The PDK used here is ASAP7 with modified .lib files: the timing, capacitance and power values were changed, while the .lef, .gds and wire RC files are unchanged. All results below are for the modified .lib, and differ from what the original PDK gives.

**src/rtl/interlock_out_ctrl.sv**
```systemverilog
// Break-before-make output interlock for pole and pair-switch drives; optional
// pole-count limit enabled by defining INTERLOCK_MAXON_EN.
module interlock_out_ctrl #(
  parameter int  N_POLE        = 8,
  parameter int  SETTLE_CYCLES = 500000,
  parameter int  STABLE_CYCLES = 4,
  parameter int  MAX_ON        = 2,
  localparam int N_PAIR        = N_POLE * (N_POLE - 1) / 2
) (
  input  logic              pclk_50M,
  input  logic              rst,
  input  logic [N_POLE-1:0] pole_req,
  input  logic [N_PAIR-1:0] pair_req,
  output logic [N_POLE-1:0] pole_out,
  output logic [N_PAIR-1:0] pair_out,
  output logic              busy,
  output logic              conflict
);

  localparam int W_REQ = N_POLE + N_PAIR;
  localparam int W_STB = $clog2(STABLE_CYCLES + 1);
  localparam int W_SET = $clog2(SETTLE_CYCLES + 1);
  localparam logic [W_STB-1:0] STABLE_MAX  = W_STB'(STABLE_CYCLES);
  localparam logic [W_SET-1:0] SETTLE_LAST = W_SET'(SETTLE_CYCLES - 1);

  if (N_POLE < 3 || N_POLE > 16 || SETTLE_CYCLES < 2 || STABLE_CYCLES < 1 || MAX_ON < 0)
  begin : g_param_check
    $error("interlock_out_ctrl: parameter out of range");
  end

  typedef enum logic [1:0] {S_IDLE, S_OFF, S_WAIT, S_ON} state_t;

  state_t            r_state, w_state_nxt;
  logic [W_REQ-1:0]  r_req_q, r_applied;
  logic [W_STB-1:0]  r_stable_cnt;
  logic [W_SET-1:0]  r_settle_cnt;
  logic [N_POLE-1:0] r_pole_out;
  logic [N_PAIR-1:0] r_pair_out;

  logic [W_REQ-1:0]  w_req_in;
  logic [N_POLE-1:0] w_pole_q;
  logic [N_PAIR-1:0] w_pair_q, w_pair_clash, w_pair_off;
  logic              w_changed, w_stable;

  assign w_req_in  = {pole_req, pair_req};
  assign w_pole_q  = r_req_q[W_REQ-1 -: N_POLE];
  assign w_pair_q  = r_req_q[N_PAIR-1:0];
  assign w_changed = (w_req_in != r_req_q);
  assign w_stable  = (r_stable_cnt == STABLE_MAX);

  // A pair switch must never bridge two poles that are both requested on.
  for (genvar j = 1; j < N_POLE; j++) begin : g_pair_j
    for (genvar i = 0; i < j; i++) begin : g_pair_i
      assign w_pair_clash[j*(j-1)/2 + i] = w_pole_q[i] & w_pole_q[j];
    end
  end
  assign w_pair_off = (w_pole_q == '0) ? '0 : (w_pair_q & ~w_pair_clash);

  // NOTE: sequential state uses non-blocking (<=) so every register samples
  // pre-edge values; blocking here would create order-dependent simulation.
  always_ff @(posedge pclk_50M) begin
    if (rst) begin
      r_req_q      <= '0;
      r_stable_cnt <= '0;
    end else begin
      r_req_q <= w_req_in;
      if (w_changed)                   r_stable_cnt <= '0;
      else if (r_stable_cnt != STABLE_MAX) r_stable_cnt <= r_stable_cnt + 1'b1;
    end
  end

  always_ff @(posedge pclk_50M) begin
    if (rst) r_state <= S_IDLE;
    else     r_state <= w_state_nxt;
  end

  // NOTE: next-state is defaulted first so no path leaves it unassigned,
  // which would otherwise infer a latch.
  always_comb begin
    w_state_nxt = r_state;
    case (r_state)
      S_IDLE: if (w_stable && (r_req_q != r_applied)) w_state_nxt = S_OFF;
      S_OFF:  w_state_nxt = S_WAIT;
      S_WAIT: begin
        if (w_changed)                          w_state_nxt = S_IDLE;
        else if (r_settle_cnt == SETTLE_LAST)   w_state_nxt = S_ON;
      end
      S_ON:   w_state_nxt = S_IDLE;
      default: w_state_nxt = S_IDLE;
    endcase
  end

`ifdef INTERLOCK_MAXON_EN
  localparam int W_CNT = $clog2(N_POLE + 1);
  logic [W_CNT-1:0] w_pole_cnt;
  logic             w_over;
  logic             r_conflict;

  always_comb begin
    w_pole_cnt = '0;
    for (int i = 0; i < N_POLE; i++) w_pole_cnt = w_pole_cnt + W_CNT'(w_pole_q[i]);
  end
  assign w_over   = (int'(w_pole_cnt) > MAX_ON);
  assign conflict = r_conflict;
`else
  assign conflict = 1'b0;
`endif

  // NOTE: every register here, including applied, is cleared in reset because
  // all of it feeds the drive outputs or the change comparison.
  always_ff @(posedge pclk_50M) begin
    if (rst) begin
      r_applied    <= '0;
      r_settle_cnt <= '0;
      r_pole_out   <= '0;
      r_pair_out   <= '0;
`ifdef INTERLOCK_MAXON_EN
      r_conflict   <= 1'b0;
`endif
    end else begin
      case (r_state)
        S_OFF: begin
          r_applied    <= r_req_q;
          r_settle_cnt <= '0;
          r_pair_out   <= w_pair_off;
`ifdef INTERLOCK_MAXON_EN
          r_conflict   <= w_over;
          r_pole_out   <= w_over ? '0 : (r_pole_out & w_pole_q);
`else
          r_pole_out   <= r_pole_out & w_pole_q;
`endif
        end
        S_WAIT: r_settle_cnt <= r_settle_cnt + 1'b1;
        S_ON: begin
`ifdef INTERLOCK_MAXON_EN
          r_pole_out <= r_conflict ? '0 : r_applied[W_REQ-1 -: N_POLE];
`else
          r_pole_out <= r_applied[W_REQ-1 -: N_POLE];
`endif
        end
        default: ;
      endcase
    end
  end

  assign pole_out = r_pole_out;
  assign pair_out = r_pair_out;
  assign busy     = (r_state != S_IDLE);

endmodule

```
**config.mk**
```make
export PLATFORM = asap7
export DESIGN_NAME = interlock_out_ctrl
export DESIGN_NICKNAME = d
export VERILOG_FILES = /design/src/rtl/interlock_out_ctrl.sv
export SDC_FILE = /design/constraint.sdc
export NUM_CORES = 1
export LEC_CHECK = 0
export ABC_CLOCK_PERIOD_IN_PS = 300
export BUFFER_PORTS_ARGS = -buffer_cell BUFx2_ASAP7_75t_R
export CAP_MARGIN = 20
export CORE_MARGIN = 1
export CORE_UTILIZATION = 35
export CORNER = TC
export CTS_CLUSTER_SIZE = 8
export DETAILED_ROUTE_END_ITERATION = 10
export SYNTH_ARGS = -nofsm -noshare
export SYNTH_HDL_FRONTEND = slang
export SYNTH_SLANG_ARGS = --single-unit
export TC_NLDM_LIB_FILES = /design/modified/asap7sc7p5t_AO_RVT_TT_nldm_211120.lib /design/modified/asap7sc7p5t_INVBUF_RVT_TT_nldm_220122.lib /design/modified/asap7sc7p5t_OA_RVT_TT_nldm_211120.lib /design/modified/asap7sc7p5t_SIMPLE_RVT_TT_nldm_211120.lib /design/modified/asap7sc7p5t_SEQ_RVT_TT_nldm_220123.lib
```
**constraint.sdc**
```tcl
# times in ps, capacitances in fF
create_clock -name pclk_50M -period 300 [get_ports pclk_50M]
set_input_delay 60 -clock pclk_50M [delete_from_list [all_inputs] [get_ports pclk_50M]]
set_output_delay 60 -clock pclk_50M [all_outputs]
set_load 10 [all_outputs]
```
**asap7_excerpts/config.mk**
```make
# Excerpt of asap7/config.mk
# The design's config.mk overrides what is set with ?=.
export DONT_USE_CELLS          = *x1p*_ASAP7* *xp*_ASAP7*
export DONT_USE_CELLS          += SDF* ICG*
export PLACE_DENSITY ?= 0.60
export MIN_ROUTING_LAYER       ?= M2
export MIN_CLK_ROUTING_LAYER   ?= M4
export MAX_ROUTING_LAYER       ?= M7
```
**asap7_excerpts/tech.lef**
```lef
# Excerpt of asap7/lef/asap7_tech_1x_201209.lef
LAYER M2
  TYPE ROUTING ;
  DIRECTION HORIZONTAL ;
  WIDTH 0.018 ;
  PITCH 0.045 0.036 ;
END M2
LAYER M3
  TYPE ROUTING ;
  DIRECTION VERTICAL ;
  PITCH 0.036 ;
  WIDTH 0.018 ;
END M3
LAYER M4
  TYPE ROUTING ;
  DIRECTION HORIZONTAL ;
  PITCH 0.048 ;
  WIDTH 0.024 ;
END M4
LAYER M5
  TYPE ROUTING ;
  DIRECTION VERTICAL ;
  PITCH 0.048 ;
  WIDTH 0.024 ;
END M5
LAYER M6
  TYPE ROUTING ;
  DIRECTION HORIZONTAL ;
  PITCH 0.064 ;
  WIDTH 0.032 ;
END M6
LAYER M7
  TYPE ROUTING ;
  DIRECTION VERTICAL ;
  PITCH 0.064 ;
  WIDTH 0.032 ;
  TYPE ROUTING ;
  DIRECTION VERTICAL ;
END M7
# Excerpt of asap7/lef/asap7sc7p5t_28_R_1x_220121a.lef
SITE asap7sc7p5t
  CLASS CORE ;
  SIZE 0.054 BY 0.270 ;
END asap7sc7p5t
```
**asap7_excerpts/setRC.tcl**
```tcl
# Excerpt of asap7/setRC.tcl
# Resistance in kohm and capacitance in fF, per um of wire. Final timing uses extracted values instead.
set_layer_rc -layer M2 -resistance 4.62311E-02 -capacitance 1.84542E-01
set_layer_rc -layer M3 -resistance 3.63251E-02 -capacitance 1.53955E-01
set_layer_rc -layer M4 -resistance 2.03083E-02 -capacitance 1.89434E-01
set_layer_rc -layer M5 -resistance 1.93005E-02 -capacitance 1.71593E-01
set_layer_rc -layer M6 -resistance 1.18619E-02 -capacitance 1.76146E-01
set_layer_rc -layer M7 -resistance 1.25311E-02 -capacitance 1.47030E-01
set_wire_rc -signal -resistance 3.23151E-02 -capacitance 1.73323E-01
set_wire_rc -clock -resistance 5.13971E-02 -capacitance 1.44549E-01
```
**asap7_excerpts/modified/cells.lib**
```liberty
/* modified .lib: these are not the original PDK's values */
/* An excerpt, not the whole library; the values are the modified ones that the flow read. Cells:
   for some kinds of gate, the type with the most instances after synthesis of the first run. It
   also covers part of the worst setup path after synthesis of the first run. Delay tables are given
   for some arcs of that path, cut to the rows and columns near its slews and loads. Where several
   tables fit an arc's edges, the slowest sets its delay; tables that set no delay on this path are
   left out. Further tables are examples, with their first few index points only. Units and nominal
   conditions, the same in each file, are given once. Other cells, attributes and tables are
   omitted. */
/* /design/modified/asap7sc7p5t_AO_RVT_TT_nldm_211120.lib (modified) */
library (asap7sc7p5t_AO_RVT_TT_nldm_211120) {
  delay_model : table_lookup;
  capacitive_load_unit (1,ff);
  leakage_power_unit : "1pW";
  time_unit : "1ps";
  voltage_unit : "1V";
  input_threshold_pct_fall : 50;
  input_threshold_pct_rise : 50;
  nom_voltage : 0.7;
  output_threshold_pct_fall : 50;
  output_threshold_pct_rise : 50;
  slew_lower_threshold_pct_fall : 10;
  slew_lower_threshold_pct_rise : 10;
  slew_upper_threshold_pct_fall : 90;
  slew_upper_threshold_pct_rise : 90;
  lu_table_template (delay_template_7x7_x1) {
    variable_1 : input_net_transition;
    variable_2 : total_output_net_capacitance;
  }
  cell (AO21x1_ASAP7_75t_R) {
    area : 0.08748;
    leakage_power () {
      value : 67.9465;
    }
    pin (Y) {
      direction : output;
      function : "(A1 * A2) + (B)";
      max_capacitance : 46.08;
      timing () {
        related_pin : "A1";
        timing_sense : positive_unate;
        timing_type : combinational;
        cell_rise (delay_template_7x7_x1) {
          index_1 ("5, 10, 20");
          index_2 ("0.72, 1.44, 2.88");
          values ( \
            "15.6505, 18.7223, 24.3041", \
            "16.6904, 19.7607, 25.3374", \
            "18.6007, 21.6742, 27.2622" \
          );
        }
      }
    }
    pin (A1) {
      direction : input;
      capacitance : 0.422579;
      rise_capacitance : 0.422579;
      fall_capacitance : 0.416084;
    }
    pin (A2) {
      direction : input;
      capacitance : 0.433215;
      rise_capacitance : 0.433215;
      fall_capacitance : 0.432904;
    }
    pin (B) {
      direction : input;
      capacitance : 0.43376;
      rise_capacitance : 0.429028;
      fall_capacitance : 0.43376;
    }
  }
}
/* /design/modified/asap7sc7p5t_INVBUF_RVT_TT_nldm_220122.lib (modified) */
library (asap7sc7p5t_INVBUF_RVT_TT_nldm_211120) {
  lu_table_template (delay_template_7x7_x1) {
    variable_1 : input_net_transition;
    variable_2 : total_output_net_capacitance;
  }
  power_lut_template (power_template_7x7_x1) {
    variable_1 : input_transition_time;
    variable_2 : total_output_net_capacitance;
  }
  cell (BUFx2_ASAP7_75t_R) {
    area : 0.0729;
    leakage_power () {
      value : 80.4913;
    }
    pin (Y) {
      direction : output;
      function : "A";
      max_capacitance : 92.16;
      timing () {
        related_pin : "A";
        timing_sense : positive_unate;
        timing_type : combinational;
        cell_rise (delay_template_7x7_x1) {
          index_1 ("10, 20");
          index_2 ("1.44, 2.88, 5.76");
          values ( \
            "15.1506, 17.7786, 22.7047", \
            "17.7662, 20.412, 25.2281" \
          );
        }
      }
      internal_power () {
        related_pin : "A";
        rise_power (power_template_7x7_x1) {
          index_1 ("5, 10, 20");
          index_2 ("1.44, 2.88, 5.76");
          values ( \
            "0.15989, 0.167536, 0.17444", \
            "0.156536, 0.163547, 0.171367", \
            "0.149556, 0.154032, 0.159052" \
          );
        }
      }
    }
    pin (A) {
      direction : input;
      capacitance : 0.42208;
      rise_capacitance : 0.42208;
      fall_capacitance : 0.422042;
    }
  }
  cell (INVx1_ASAP7_75t_R) {
    area : 0.04374;
    leakage_power () {
      value : 25.5794;
    }
    pin (Y) {
      direction : output;
      function : "!A";
      max_capacitance : 46.08;
      timing () {
        related_pin : "A";
        timing_sense : negative_unate;
        timing_type : combinational;
        cell_rise (delay_template_7x7_x1) {
          index_1 ("5, 10, 20");
          index_2 ("0.72, 1.44");
          values ( \
            "5.87108, 8.36506", \
            "7.39446, 9.87351", \
            "9.85422, 12.9783" \
          );
        }
      }
    }
    pin (A) {
      direction : input;
      capacitance : 0.545537;
      rise_capacitance : 0.545537;
      fall_capacitance : 0.545289;
    }
  }
}
/* /design/modified/asap7sc7p5t_OA_RVT_TT_nldm_211120.lib (modified) */
library (asap7sc7p5t_OA_RVT_TT_nldm_211120) {
  lu_table_template (delay_template_7x7_x1) {
    variable_1 : input_net_transition;
    variable_2 : total_output_net_capacitance;
  }
  cell (OA211x2_ASAP7_75t_R) {
    area : 0.11664;
    leakage_power () {
      value : 98.2365;
    }
    pin (Y) {
      direction : output;
      function : "(A1 * B * C) + (A2 * B * C)";
      max_capacitance : 92.16;
      timing () {
        related_pin : "B";
        timing_sense : positive_unate;
        timing_type : combinational;
        when : "(A1 * !A2 * C)";
        cell_rise (delay_template_7x7_x1) {
          index_1 ("10, 20");
          index_2 ("1.44, 2.88");
          values ( \
            "38.8602, 44.5762", \
            "42.1609, 47.8741" \
          );
        }
      }
    }
    pin (A1) {
      direction : input;
      capacitance : 0.463687;
      rise_capacitance : 0.458967;
      fall_capacitance : 0.463687;
    }
    pin (A2) {
      direction : input;
      capacitance : 0.491063;
      rise_capacitance : 0.490818;
      fall_capacitance : 0.491063;
    }
    pin (B) {
      direction : input;
      capacitance : 0.374121;
      rise_capacitance : 0.374121;
      fall_capacitance : 0.368172;
    }
    pin (C) {
      direction : input;
      capacitance : 0.384231;
      rise_capacitance : 0.384231;
      fall_capacitance : 0.376063;
    }
  }
}
/* /design/modified/asap7sc7p5t_SIMPLE_RVT_TT_nldm_211120.lib (modified) */
library (asap7sc7p5t_SIMPLE_RVT_TT_nldm_211120) {
  lu_table_template (delay_template_7x7_x1) {
    variable_1 : input_net_transition;
    variable_2 : total_output_net_capacitance;
  }
  power_lut_template (power_template_7x7_x1) {
    variable_1 : input_transition_time;
    variable_2 : total_output_net_capacitance;
  }
  cell (AND2x2_ASAP7_75t_R) {
    area : 0.08748;
    leakage_power () {
      value : 76.3909;
    }
    pin (Y) {
      direction : output;
      function : "(A * B)";
      max_capacitance : 92.16;
      timing () {
        related_pin : "A";
        timing_sense : positive_unate;
        timing_type : combinational;
        cell_rise (delay_template_7x7_x1) {
          index_1 ("5, 10");
          index_2 ("1.44, 2.88, 5.76");
          values ( \
            "14.9124, 17.6622, 22.4398", \
            "15.842, 18.5835, 23.3795" \
          );
        }
      }
    }
    pin (A) {
      direction : input;
      capacitance : 0.410827;
      rise_capacitance : 0.410827;
      fall_capacitance : 0.399588;
    }
    pin (B) {
      direction : input;
      capacitance : 0.447374;
      rise_capacitance : 0.447121;
      fall_capacitance : 0.447374;
    }
  }
  cell (NAND2x1_ASAP7_75t_R) {
    area : 0.08748;
    leakage_power () {
      value : 51.0919;
    }
    pin (Y) {
      direction : output;
      function : "(!A) + (!B)";
      max_capacitance : 46.08;
      timing () {
        related_pin : "A";
        timing_sense : negative_unate;
        timing_type : combinational;
        cell_rise (delay_template_7x7_x1) {
          index_1 ("5, 10");
          index_2 ("0.72, 1.44, 2.88");
          values ( \
            "8.40545, 10.8065, 15.4895", \
            "9.79493, 12.2747, 16.9421" \
          );
        }
      }
    }
    pin (A) {
      direction : input;
      capacitance : 1.00008;
      rise_capacitance : 1.00008;
      fall_capacitance : 0.963511;
    }
    pin (B) {
      direction : input;
      capacitance : 1.00023;
      rise_capacitance : 0.998731;
      fall_capacitance : 1.00023;
    }
  }
  cell (NOR2x1_ASAP7_75t_R) {
    area : 0.08748;
    leakage_power () {
      value : 50.0583;
    }
    pin (Y) {
      direction : output;
      function : "(!A * !B)";
      max_capacitance : 46.08;
      timing () {
        related_pin : "B";
        timing_sense : negative_unate;
        timing_type : combinational;
        cell_rise (delay_template_7x7_x1) {
          index_1 ("20, 40");
          index_2 ("0.72, 1.44");
          values ( \
            "10.0679, 12.9767", \
            "12.854, 16.7394" \
          );
        }
      }
    }
    pin (A) {
      direction : input;
      capacitance : 0.941278;
      rise_capacitance : 0.905918;
      fall_capacitance : 0.941278;
    }
    pin (B) {
      direction : input;
      capacitance : 0.956149;
      rise_capacitance : 0.956149;
      fall_capacitance : 0.953827;
    }
  }
  cell (OR4x1_ASAP7_75t_R) {
    area : 0.10206;
    leakage_power () {
      value : 71.0615;
    }
    pin (Y) {
      direction : output;
      function : "(A) + (B) + (C) + (D)";
      max_capacitance : 46.08;
      timing () {
        related_pin : "D";
        timing_sense : positive_unate;
        timing_type : combinational;
        cell_fall (delay_template_7x7_x1) {
          index_1 ("5, 10, 20");
          index_2 ("0.72, 1.44, 2.88, 5.76");
          values ( \
            "38.141, 42.3746, 49.2374, 60.7279", \
            "39.192, 43.4125, 50.2743, 61.7687", \
            "41.131, 45.3732, 52.2343, 63.7214" \
          );
        }
      }
    }
    pin (A) {
      direction : input;
      capacitance : 0.465016;
      rise_capacitance : 0.465016;
      fall_capacitance : 0.462148;
    }
    pin (B) {
      direction : input;
      capacitance : 0.430447;
      rise_capacitance : 0.422038;
      fall_capacitance : 0.430447;
    }
    pin (C) {
      direction : input;
      capacitance : 0.427266;
      rise_capacitance : 0.418883;
      fall_capacitance : 0.427266;
    }
    pin (D) {
      direction : input;
      capacitance : 0.442441;
      rise_capacitance : 0.432738;
      fall_capacitance : 0.442441;
    }
  }
  cell (TIELOx1_ASAP7_75t_R) {
    area : 0.04374;
    leakage_power () {
      value : 0.745015;
    }
    pin (L) {
      direction : output;
      function : "0";
    }
  }
  cell (XNOR2x1_ASAP7_75t_R) {
    area : 0.17496;
    pin (Y) {
      direction : output;
      function : "(A * B) + (!A * !B)";
      max_capacitance : 46.08;
      timing () {
        related_pin : "A";
        timing_sense : positive_unate;
        timing_type : combinational;
        when : "B";
        cell_fall (delay_template_7x7_x1) {
          index_1 ("10, 20, 40");
          index_2 ("0.72, 1.44");
          values ( \
            "23.0762, 25.7292", \
            "26.97, 29.6886", \
            "33.2981, 36.0063" \
          );
        }
      }
    }
    pin (A) {
      direction : input;
      capacitance : 1.61073;
      rise_capacitance : 1.57554;
      fall_capacitance : 1.61073;
    }
    pin (B) {
      direction : input;
      capacitance : 1.60733;
      rise_capacitance : 1.59577;
      fall_capacitance : 1.60733;
    }
  }
  cell (XOR2x2_ASAP7_75t_R) {
    area : 0.16038;
    leakage_power () {
      value : 88.5391;
    }
    pin (Y) {
      direction : output;
      function : "(A * !B) + (!A * B)";
      max_capacitance : 92.16;
      internal_power () {
        related_pin : "B";
        when : "!A";
        rise_power (power_template_7x7_x1) {
          index_1 ("5, 10, 20");
          index_2 ("1.44, 2.88, 5.76");
          values ( \
            "0.138641, 0.142977, 0.14852", \
            "0.136679, 0.141254, 0.146874", \
            "0.134728, 0.138802, 0.142065" \
          );
        }
      }
    }
    pin (A) {
      direction : input;
      capacitance : 0.976087;
      rise_capacitance : 0.889496;
      fall_capacitance : 0.976087;
    }
    pin (B) {
      direction : input;
      capacitance : 1.03035;
      rise_capacitance : 1.03035;
      fall_capacitance : 1.0222;
    }
  }
}
/* /design/modified/asap7sc7p5t_SEQ_RVT_TT_nldm_220123.lib (modified) */
library (asap7sc7p5t_SEQ_RVT_TT_nldm_220123) {
  lu_table_template (delay_template_7x7) {
    variable_1 : input_net_transition;
    variable_2 : total_output_net_capacitance;
  }
  power_lut_template (passive_power_template_7x1) {
    variable_1 : input_transition_time;
  }
  cell (DFFHQNx1_ASAP7_75t_R) {
    area : 0.2916;
    leakage_power () {
      value : 158.519;
    }
    pin (QN) {
      direction : output;
      function : "IQN";
      max_capacitance : 46.08;
      timing () {
        related_pin : "CLK";
        timing_sense : non_unate;
        timing_type : rising_edge;
        cell_fall (delay_template_7x7) {
          index_1 ("5, 10");
          index_2 ("2.88, 5.76");
          values ( \
            "54.8188, 66.3752", \
            "56.4353, 67.9921" \
          );
        }
      }
    }
    pin (CLK) {
      direction : input;
      capacitance : 0.50322;
      rise_capacitance : 0.502935;
      fall_capacitance : 0.50322;
      internal_power () {
        when : "(!D * !QN)";
        fall_power (passive_power_template_7x1) {
          index_1 ("5, 10");
          values ( \
            "0.384471, 0.382171" \
          );
        }
      }
    }
    pin (D) {
      direction : input;
      capacitance : 0.592351;
      rise_capacitance : 0.592351;
      fall_capacitance : 0.589048;
    }
    ff (IQN,IQNN) {
      clocked_on : "CLK";
      next_state : "!D";
    }
  }
}
```
(results with the modified .lib)
; ---- Cells and area after synthesis of the first run, for the excerpt's cell types
[synth_cell_usage]
columns = cell, n, total_area_um2
row1 = DFFHQNx1, 132, 38.491
row2 = INVx1, 102, 4.461
row3 = BUFx2, 73, 5.322
row4 = AND2x2, 48, 4.199
row5 = NOR2x1, 43, 3.762
row6 = OA211x2, 40, 4.666
row7 = NAND2x1, 39, 3.412
row8 = AO21x1, 32, 2.799
row9 = XOR2x2, 31, 4.972
row10 = OR4x1, 27, 2.756
row11 = XNOR2x1, 23, 4.024
row12 = TIELOx1, 1, 0.044
row13 = types not in the excerpt (18), 133, 15.907
row14 = total, 724, 94.814

; ---- Worst setup path after synthesis of the first run, arc by arc
; OpenSTA, ideal clock, no wires.
[synth_launch]
kind = reg2reg
launch_clock_arrival_ps = 0.0
[synth_arcs]
columns = cell, pins, edge_in_out, in_slew_ps, output_load_fF, cell_delay_ps
row1 = DFFHQNx1, CLK to QN, rise to fall, 0.0, 3.98, 57.6
row2 = XNOR2x1, A to Y, fall to fall, 39.0, 0.44, 31.9
row3 = OR4x1, D to Y, fall to fall, 14.8, 0.44, 38.5
row4 = OR4x1, D to Y, fall to fall, 12.5, 0.44, 38.1
row5 = OR4x1, D to Y, fall to fall, 12.5, 1.91, 46.2
row6 = NOR2x1, B to Y, fall to rise, 23.2, 1.29, 12.9
row7 = OA211x2, B to Y, rise to rise, 15.8, 0.42, 36.7
row8 = BUFx2, A to Y, rise to rise, 14.1, 0.59, 14.7
[synth_capture]
t_arrival_ps = 276.6
required_ps = 288.3
setup_slack_ps = 11.6

(results with the modified .lib)
==> results of run 1 <==
## synthesized netlist by cell type (all sizes together), types with 9 or more instances
master and count:
OR4 27, OR3 23, OA22 28, XNOR2 34, OA211 40, AO21 32, AND2 48, OA21 17
XOR2 31, BUF 74, NAND2 39, DFFHQN 132, AND3 9, NOR2 43, INV 102
## report_power, final
| group | switching (mW) | internal [mW] |
|---|---|---|
| Combinational | 0.0417 | 0.0398 |
| Clock | 0.228 | 0.237 |
| Sequential | 0.00761 | 0.355 |
| Total | 0.277 | 0.632 |
## critical path: stages, from the launching register on
cell      delay (ps)
DFFHQNx1          54
XNOR2x1           33
OR4x1             42
OR4x1             38
OR4x1             48
OR4x1             41
AOI211x1          14
## how the worst min path moves through the flow
| stage | start | endpoint | slack (ps) |
|---|---|---|---|
| finish | pair_req[12] | r_req_q[12]$_SDFF_PP0_ | 14 |
| global route | pair_req[2] | r_req_q[2]$_SDFF_PP0_ | 10 |
| CTS | pair_req[12] | r_req_q[12]$_SDFF_PP0_ | 13 |
| detailed placement | r_settle_cnt[3]$_SDFFE_PP0P_ | r_settle_cnt[3]$_SDFFE_PP0P_ | 60 |
| global placement | r_settle_cnt[3]$_SDFFE_PP0P_ | r_settle_cnt[3]$_SDFFE_PP0P_ | 59 |
| floorplan | r_settle_cnt[18]$_SDFFE_PP0P_ | r_settle_cnt[18]$_SDFFE_PP0P_ | 56 |
## state kept, by name, summed over array words and instances (netlist names)
signal,count
pair_out,28
pole_out,8
r_applied,36
r_req_q,36
r_settle_cnt,19
r_stable_cnt,3
r_state,2
## metrics by stage
stage | hold WS, ps | setup slack [ps]
finish | 14.0 | 13.1
global route | 9.74 | 4.39
CTS | 12.7 | 12.6
detailed placement | 59.7 | -4.55
global placement | 58.6 | -3.06
floorplan | 56.0 | 11.6
## cell families (layout without fill, tap and decap cells)
group	count (synthesis)	count (layout)	share of synthesized area [%]
AND/OR/NAND/NOR	205	205	19.7
XOR/XNOR	65	65	11.3
flip-flops	132	132	40.6
buffers and inverters	176	261	10.4
other	1	1	0.0461
AO/OA/AOI/OAI	145	145	17.9
## per-layer routing
layer,track usage [%],up-vias
M7,0,-
M6,0,0
M5,2.03,0
M4,1.86,49
M3,12.8,308
M2,18.1,3422
M1,-,2471
## layout make-up
| class | count | area share (%) |
|---|---|---|
| multi-input cells | 415 | 42.8 |
| repair buffers | 127 | 9.31 |
| well taps | 120 | 3.23 |
| inverters | 102 | 4.13 |
| clock buffers | 18 | 3.22 |
| flip-flops and latches | 132 | 35.5 |
| clock inverters | 14 | 1.70 |
| tie cells | 1 | 0.0404 |
==> run summary, run 1 <==
Synthesized flop and latch total: 132
Power, Total: 0.909 mW
Syn-to-layout area delta: 14.3%
Wire length on M2: 907 um
Post-layout util: 40.7%
Crit. End Element: flop
Ant. Diodes: 0
Syn avg cell area: 0.131 sq um
Top cell type's share of synthesized area: 40.6%
Resize count post-CTS: 0
Final Wtd Congestion: 0.563
CP max FO: 3
DR vias: 6250
Routed WL: 1.99 mm
First-pass GRT wire length: 3.03 mm
Yosys warns: 1
Clock transition at the registers of the reported paths: 13 ps
Lkg Pwr: 61.8 nW
Fin crit share: 95.6%
Hold bufs inserted after CTS: 0
Finished Layout Cells: 929
Synth area leader: DFFHQNx1
TritonCTS clock tree: done
GRT Util Overall: 7.09%
F_max: 3490 MHz
DP HPWL: 1.45 mm
CP endpoint: r_state[0]$_SDFFE_PP0P_
Hold path depth: 2
Worst VDD drop: 0.00483 V
Dpl cells: 897
Largest net degree at the start of global routing: 66
Worst EP arrival: 331 ps
Most common cell after layout, fill and taps aside: DFFHQNx1
Max-slew violations: 0
Min-delay worst type: in2reg
Residual DRC count: 0
Synth Instances: 724
Total CTS buffers: 17
Setup TNS: 0 ps
# IOs: 76
Startpoint Class: flop
Fraction of registers with async set/reset: 0%
Die Wd: 18.5 um
Fill cells: 1310
Max Used Layer: M5
Iter 0 DRT Violations: 135
Drt pass-1 iters: 4
R2R Path Start: r_req_q[19]$_SDFF_PP0_
Setup-failing EPs final: 0
Fraction of layout cells with a size suffix above 1: 41.8%
Clock Latency Late Sink: 61 ps
Fin. Hold Viols: 0
Req. time, crit path: 344 ps
Die H: 18.5 um
Post-route ant nets: 0
Reg2Reg Setup Slack: 13 ps
Initial core utilization: 35.7%
Status: finished clean
Final Cell Area: 108 sq um
Seq/Total Area, Yosys: 40.6%
Global route overflow: 0
Deepest clock path buffer count: 2
Num rows: 60
Fin crit period: 287 ps
Leading cell types in the layout, fill and taps excluded: DFFHQNx1, INVx1, BUFx2
Reg2reg path depth: 6
Primary FF master, synth: DFFHQNx1
Dpl cell area: 103 sq um
Root buf cell: BUFx4
Worst setup path start: r_req_q[19]$_SDFF_PP0_
Die Footprint: 341 sq um
Setup Skew: 4.97 ps
IO Port Bufs: 74
Core area: 266 sq um
Cell area after synthesis: 94.8 sq um
Footprint of the multi-input gates: 46.4 sq um
Synthesized Nets: 762
Worst Tran Pin Value: 138 ps
Synth top area cells: DFFHQNx1, BUFx2, XOR2x2
WL M4: 141 um
Post CTS Setup Buffer Count: 0
Max Cap Viol: 0
Unrepaired setup endpoints after global routing: no
M3 routed WL: 894 um
PD cells: 8390 mW/mm^2
Netlist cell types: 30
Sequential Area: 38.5 sq um
Vias in the first global route: 5729
Relative slew margins: 56.9%
Vias per cell: 6.73
Critical path type: reg2reg
CTS sink count: 132
Worst R2R End: r_state[0]$_SDFFE_PP0P_
Nets@finish: 834
Wire per inst: 2.14 um
# H-tree levels: 4
No activity file was read; power rests on OpenSTA's default activity.
==> inputs of run 2 (changes only) <==
--- a/config.mk
+++ b/config.mk
@@ -9,7 +9,7 @@
 export BUFFER_PORTS_ARGS = -buffer_cell BUFx2_ASAP7_75t_R
 export CAP_MARGIN = 20
 export CORE_MARGIN = 1
-export CORE_UTILIZATION = 35
+export CORE_UTILIZATION = 40
 export CORNER = TC
 export CTS_CLUSTER_SIZE = 8
 export DETAILED_ROUTE_END_ITERATION = 10
(results with the modified .lib)
==> run summary, run 2 (synthesis gave the netlist of run 1 again) <==
Status: finished clean (unchanged)
Worst EP arrival: 340 ps (was 331 ps)
Global route overflow: 0 (unchanged)
Startpoint Class: flop (unchanged)
Crit. End Element: flop (unchanged)
Critical path type: reg2reg (unchanged)
Vias in the first global route: 6141 (was 5729)
Worst Tran Pin Value: 137 ps (was 138 ps)
Dpl cell area: 104 sq um (was 103 sq um)
Setup-failing EPs final: 0 (unchanged)
Relative slew margins: 57.1% (was 56.9%)
Crit-path most repeated cell: OR4x1 (unchanged)
Root buf cell: BUFx4 (unchanged)
Fin crit period: 297 ps (was 287 ps)
Most common cell after layout, fill and taps aside: DFFHQNx1 (unchanged)
Leading cell types in the layout, fill and taps excluded: DFFHQNx1, INVx1, BUFx2 (unchanged)
Comb power frac: 8.8% (was 9.0%)
Clk pwr share: 52.6% (was 51.1%)
Max-slew violations: 0 (unchanged)
Global-route track usage on M2: 18.4% (was 18.1%)
Core area: 232 sq um (was 266 sq um)
CTS sink count: 132 (unchanged)
DP HPWL: 1.50 mm (was 1.45 mm)
Req. time, crit path: 343 ps (was 344 ps)
CP max-delay cell: DFFHQNx1 (unchanged)
Final Cell Area: 110 sq um (was 108 sq um)
# H-tree levels: 4 (unchanged)
Most used routing layer: M2 (unchanged)
Clock transition at the registers of the reported paths: 16 ps (was 13 ps)
Vias per cell: 6.75 (was 6.73)
Setup Skew: 5.53 ps (was 4.97 ps)
PD cells: 8560 mW/mm^2 (was 8390 mW/mm^2)
Initial core utilization: 40.9% (was 35.7%)
Die Wd: 17.4 um (was 18.5 um)
CP top delay family: simple AND/OR/NAND/NOR gates (unchanged)
CP bufs+invs: 0 (unchanged)
Fin crit share: 99.1% (was 95.6%)
Min-delay worst type: in2reg (unchanged)
TritonCTS clock tree: done (unchanged)
# IOs: 76 (unchanged)
Switch Pwr: 0.301 mW (was 0.277 mW)
Fraction of layout cells with a size suffix above 1: 42.3% (was 41.8%)
Wire length on M2: 820 um (was 907 um)
Resize count post-CTS: 0 (unchanged)
Final Wtd Congestion: 0.558 (was 0.563)
Clock Latency Late Sink: 62 ps (was 61 ps)
WHS: 12.3 ps (was 14.0 ps)
Residual DRC count: 0 (unchanged)
Setup TNS: 0 ps (unchanged)
Largest net degree at the start of global routing: 46 (was 66)
Unrepaired setup endpoints after global routing: yes (was no)
IO Port Bufs: 74 (unchanged)
Dpl cells: 894 (was 897)
Syn-to-layout area delta: 15.6% (was 14.3%)
M3 Use GR: 17.3% (was 12.8%)
First-pass GRT wire length: 3.17 mm (was 3.03 mm)
Iter 0 DRT Violations: 124 (was 135)
GR Util M4: 2.65% (was 1.86%)
Cell-by-cell trace of the critical path: XNOR2x1 -> OR4x1 -> OR4x1 -> OR4x1 -> OR4x1 -> AOI211x1 (unchanged)
Sw Ratio: 32.1% (was 30.5%)
Die H: 17.4 um (was 18.5 um)
Routed WL: 2.05 mm (was 1.99 mm)
Finished Layout Cells: 928 (was 929)
F_max: 3360 MHz (was 3490 MHz)
Lkg Pwr: 63.2 nW (was 61.8 nW)
Sequential power share: 38.6% (was 39.9%)
GRT Util Overall: 8.36% (was 7.09%)
Total CTS buffers: 17 (unchanged)
CP max FO: 3 (unchanged)
Worst VDD drop: 0.00321 V (was 0.00483 V)
Fin. Hold Viols: 0 (unchanged)
DR vias: 6261 (was 6250)
Post-route ant nets: 0 (unchanged)
WL M4: 144 um (was 141 um)
Max Cap Viol: 0 (unchanged)
Crit path largest cell delay: 55 ps (was 54 ps)
Internal: 0.636 mW (was 0.632 mW)
Wire per inst: 2.21 um (was 2.14 um)
Nets@finish: 841 (was 834)
Num rows: 56 (was 60)
Deepest clock path buffer count: 2 (unchanged)
Ant. Diodes: 0 (unchanged)
Die Footprint: 303 sq um (was 341 sq um)
Power, Total: 0.938 mW (was 0.909 mW)
M3 routed WL: 1.03 mm (was 894 um)
Drt pass-1 iters: 4 (unchanged)
-- run 2: cell types whose count changed in the layout (fill, tap and decap cells not counted) --
cell          delta
INVx5            -1
INVx6            +3
BUFx6f           +5
INVx3            -1
INVx2            -4
BUFx5            -1
INVx8            +3
CKINVDCx5p33     +1
BUFx3            +2
-- run 2: metrics by stage --
step	utilization [%]	setup slack, ps
5_1_grt	47.3	-4.20
3_3_place_gp	44.6	-2.91
3_5_place_dp	44.6	-7.56
2_1_floorplan	-	11.6
4_1_cts	47.2	1.97
6_report	47.3	2.62
-- run 2: area by class of cell --
class	count	area, sq um
Multi-Input combinational cell	415	46.4
Fill cell	1123	122
Tie cell	1	0.0437
Timing Repair Buffer	134	11.0
Clock inverter	15	2.54
Clock buffer	17	3.37
Tap cell	112	3.27
Inverter	102	4.48
Sequential cell	132	38.5
-- run 2: worst register-to-register path, delay by kind of cell, from the launching register on --
kind	cells	stage delay [ps]
and+or+nand+nor	4	179
DFF	1	55
xor gates and xnor gates	1	30
AOI/OAI and AO/OA	1	14
-- run 2: path summary, 6_finish.rpt --
kind                                      start                       endpoint  slack [ps]  cells after the start
hold reg to reg   r_settle_cnt[18]$_SDFFE_PP0P_  r_settle_cnt[18]$_SDFFE_PP0P_          61                      2
setup / recovery         r_req_q[10]$_SDFF_PP0_        r_state[0]$_SDFFE_PP0P_           3                      6
hold / removal                      pole_req[4]         r_req_q[32]$_SDFF_PP0_          12                      2
setup reg to reg         r_req_q[10]$_SDFF_PP0_        r_state[0]$_SDFFE_PP0P_           3                      6
-- run 2: repair_timing --
action | 4_1_cts | 5_1_grt
setup buffers | 0 | 2
hold buffers | 0 | 0
endpoints found under the setup margin | 0 | 1
-- run 2: power by group through the flow --
stage / Sequential (mW) / Clock [mW] / Combinational, mW
CTS: 0.362 / 0.498 / 0.0826
global placement: 0.371 / 0 / 0.0819
global route: 0.362 / 0.515 / 0.0865
detailed placement: 0.372 / 0 / 0.0821
floorplan: 0.375 / 0 / 0.0466
finish: 0.362 / 0.493 / 0.0827
-- run 2: metal layers --
metal | up-vias | share of wire (%)
M7 | - | 0
M6 | 0 | 0
M5 | 0 | 2.6
M4 | 61 | 7.0
M3 | 263 | 50
M2 | 3457 | 40
M1 | 2480 | -
==> inputs of run 3 (changes only) <==
--- a/config.mk
+++ b/config.mk
@@ -13,6 +13,8 @@
 export CORNER = TC
 export CTS_CLUSTER_SIZE = 8
 export DETAILED_ROUTE_END_ITERATION = 10
+export MAX_ROUTING_LAYER = M5
+export RECOVER_POWER = 50
 export SYNTH_ARGS = -nofsm -noshare
 export SYNTH_HDL_FRONTEND = slang
 export SYNTH_SLANG_ARGS = --single-unit
(results with the modified .lib)
==> run summary, run 3 (synthesis gave the netlist of run 1 again) <==
Deepest clock path buffer count: 2 (unchanged)
Internal: 0.637 mW (was 0.636 mW)
Dpl cells: 894 (unchanged)
Req. time, crit path: 343 ps (about the same)
Global route overflow: 0 (unchanged)
Lkg Pwr: 63.2 nW (about the same)
Post-route ant nets: 0 (unchanged)
Relative slew margins: 57.4% (was 57.1%)
Hold bufs inserted after CTS: 0 (unchanged)
Worst EP arrival: 337 ps (was 340 ps)
DP HPWL: 1.49 mm (was 1.50 mm)
Fill cells: 1167 (was 1123)
IO Port Bufs: 74 (unchanged)
Clk pwr share: 52.8% (was 52.6%)
Core area: 232 sq um (unchanged)
Routed WL: 2.04 mm (was 2.05 mm)
Total CTS buffers: 17 (unchanged)
Power, Total: 0.941 mW (was 0.938 mW)
Worst VDD drop: 0.00343 V (was 0.00321 V)
Vias per cell: 6.75 (about the same)
Iter 0 DRT Violations: 134 (was 124)
Finished Layout Cells: 930 (was 928)
Ant. Diodes: 0 (unchanged)
Num rows: 56 (unchanged)
Syn-to-layout area delta: 15.2% (was 15.6%)
Root buf cell: BUFx4 (unchanged)
Fin crit period: 293 ps (was 297 ps)
CTS sink count: 132 (unchanged)
Initial core utilization: 40.9% (unchanged)
GRT Util Overall: 10.8% (was 8.36%)
Drt pass-1 iters: 3 (was 4)
Fraction of layout cells with a size suffix above 1: 42.4% (was 42.3%)
Setup Skew: 5.48 ps (was 5.53 ps)
# H-tree levels: 4 (unchanged)
Max-slew violations: 0 (unchanged)
Setup TNS: 0 ps (unchanged)
Startpoint Class: flop (unchanged)
Final Wtd Congestion: 0.603 (was 0.558)
Leading cell types in the layout, fill and taps excluded: DFFHQNx1, INVx1, BUFx2 (unchanged)
Largest net degree at the start of global routing: 46 (unchanged)
# IOs: 76 (unchanged)
Residual DRC count: 0 (unchanged)
Status: finished clean (unchanged)
Worst Tran Pin Value: 136 ps (was 137 ps)
Clock transition at the registers of the reported paths: 15 ps (was 16 ps)
Clock Latency Late Sink: 63 ps (was 62 ps)
Unrepaired setup endpoints after global routing: yes (unchanged)
Sw Ratio: 32.3% (was 32.1%)
Die H: 17.4 um (unchanged)
Setup WS pre-CTS: -6.94 ps (was -7.56 ps)
CP max FO: 3 (unchanged)
PD cells: 8620 mW/mm^2 (was 8560 mW/mm^2)
DR vias: 6282 (was 6261)
Post CTS Setup Buffer Count: 0 (unchanged)
Die Wd: 17.4 um (unchanged)
Resize count post-CTS: 0 (unchanged)
Fin crit share: 97.8% (was 99.1%)
Final Cell Area: 109 sq um (was 110 sq um)
Die Footprint: 303 sq um (unchanged)
Comb power frac: 8.8% (about the same)
Final worst slack: 6.65 ps (was 2.62 ps)
Switch Pwr: 0.304 mW (was 0.301 mW)
Dpl cell area: 104 sq um (unchanged)
Most common cell after layout, fill and taps aside: DFFHQNx1 (unchanged)
TritonCTS clock tree: done (unchanged)
Footprint of the multi-input gates: 46.4 sq um (unchanged)
Sequential Area: 38.5 sq um (unchanged)
First-pass GRT wire length: 3.14 mm (was 3.17 mm)
Max Cap Viol: 0 (unchanged)
Reg2Reg Setup Slack: 7 ps (was 3 ps)
Nets@finish: 843 (was 841)
Critical path type: reg2reg (unchanged)
Crit. End Element: flop (unchanged)
Vias in the first global route: 6019 (was 6141)
Wire per inst: 2.19 um (was 2.21 um)
Fin. Hold Viols: 0 (unchanged)
F_max: 3410 MHz (was 3360 MHz)
Min-delay worst type: in2reg (unchanged)
Sequential power share: 38.4% (was 38.6%)
Setup-failing EPs final: 0 (unchanged)
[run 3: changes by cell type in the layout (fill, tap and decap cells not counted)]
cell          change
INVx5             +2
BUFx2             +5
BUFx3             -1
BUFx6f            -2
CKINVDCx5p33      -2
INVx4             -2
INVx6             +2
[run 3: layout make-up]
class,count,area share (%)
tap,112,2.99
sequential,132,35.3
clock buffer,17,3.08
multi-input combinational,415,42.5
clock inverter,15,1.98
inverter,102,4.10
timing repair buffer,136,10.1
tie,1,0.0401
[run 3: power groups by stage]
stage	Combinational [mW]	Clock [mW]	Sequential [mW]
floorplan	0.0466	0	0.375
global placement	0.0818	0	0.371
detailed placement	0.0821	0	0.371
CTS	0.0825	0.500	0.362
global route	0.0867	0.516	0.362
finish	0.0827	0.497	0.362
[run 3: worst max-delay path, cell delays in order, from the launching register on]
cell,delay [ps]
DFFHQNx1,54
XNOR2x1,29
OR4x1,40
OR4x1,43
OR4x1,48
OR4x1,44
AOI211x1,14
[run 3: stage by stage]
| step | utilization [%] | hold WS [ps] |
|---|---|---|
| 2_1_floorplan | - | 56.0 |
| 5_1_grt | 47.1 | 7.31 |
| 3_3_place_gp | 44.6 | 57.6 |
| 6_report | 47.1 | 12.2 |
| 3_5_place_dp | 44.6 | 59.4 |
| 4_1_cts | 47.0 | 11.6 |
[run 3: final timing paths]
kind,from,endpoint,cells past startpoint
max,r_req_q[8]$_SDFF_PP0_,r_state[0]$_SDFFE_PP0P_,6
min,pole_req[4],r_req_q[32]$_SDFF_PP0_,2
max reg2reg,r_req_q[8]$_SDFF_PP0_,r_state[0]$_SDFFE_PP0P_,6
min reg2reg,r_settle_cnt[18]$_SDFFE_PP0P_,r_settle_cnt[18]$_SDFFE_PP0P_,2
[run 3: metal layers]
layer	global-route usage, %	vias up	part of all wire, %	wire, um
M6	-	0	0	0
M1	-	2488	-	-
M5	2.23	0	2.6	54
M4	2.09	61	4.7	96
M7	-	-	0	0
M2	19.3	3489	43	870
M3	16.6	244	50	1020
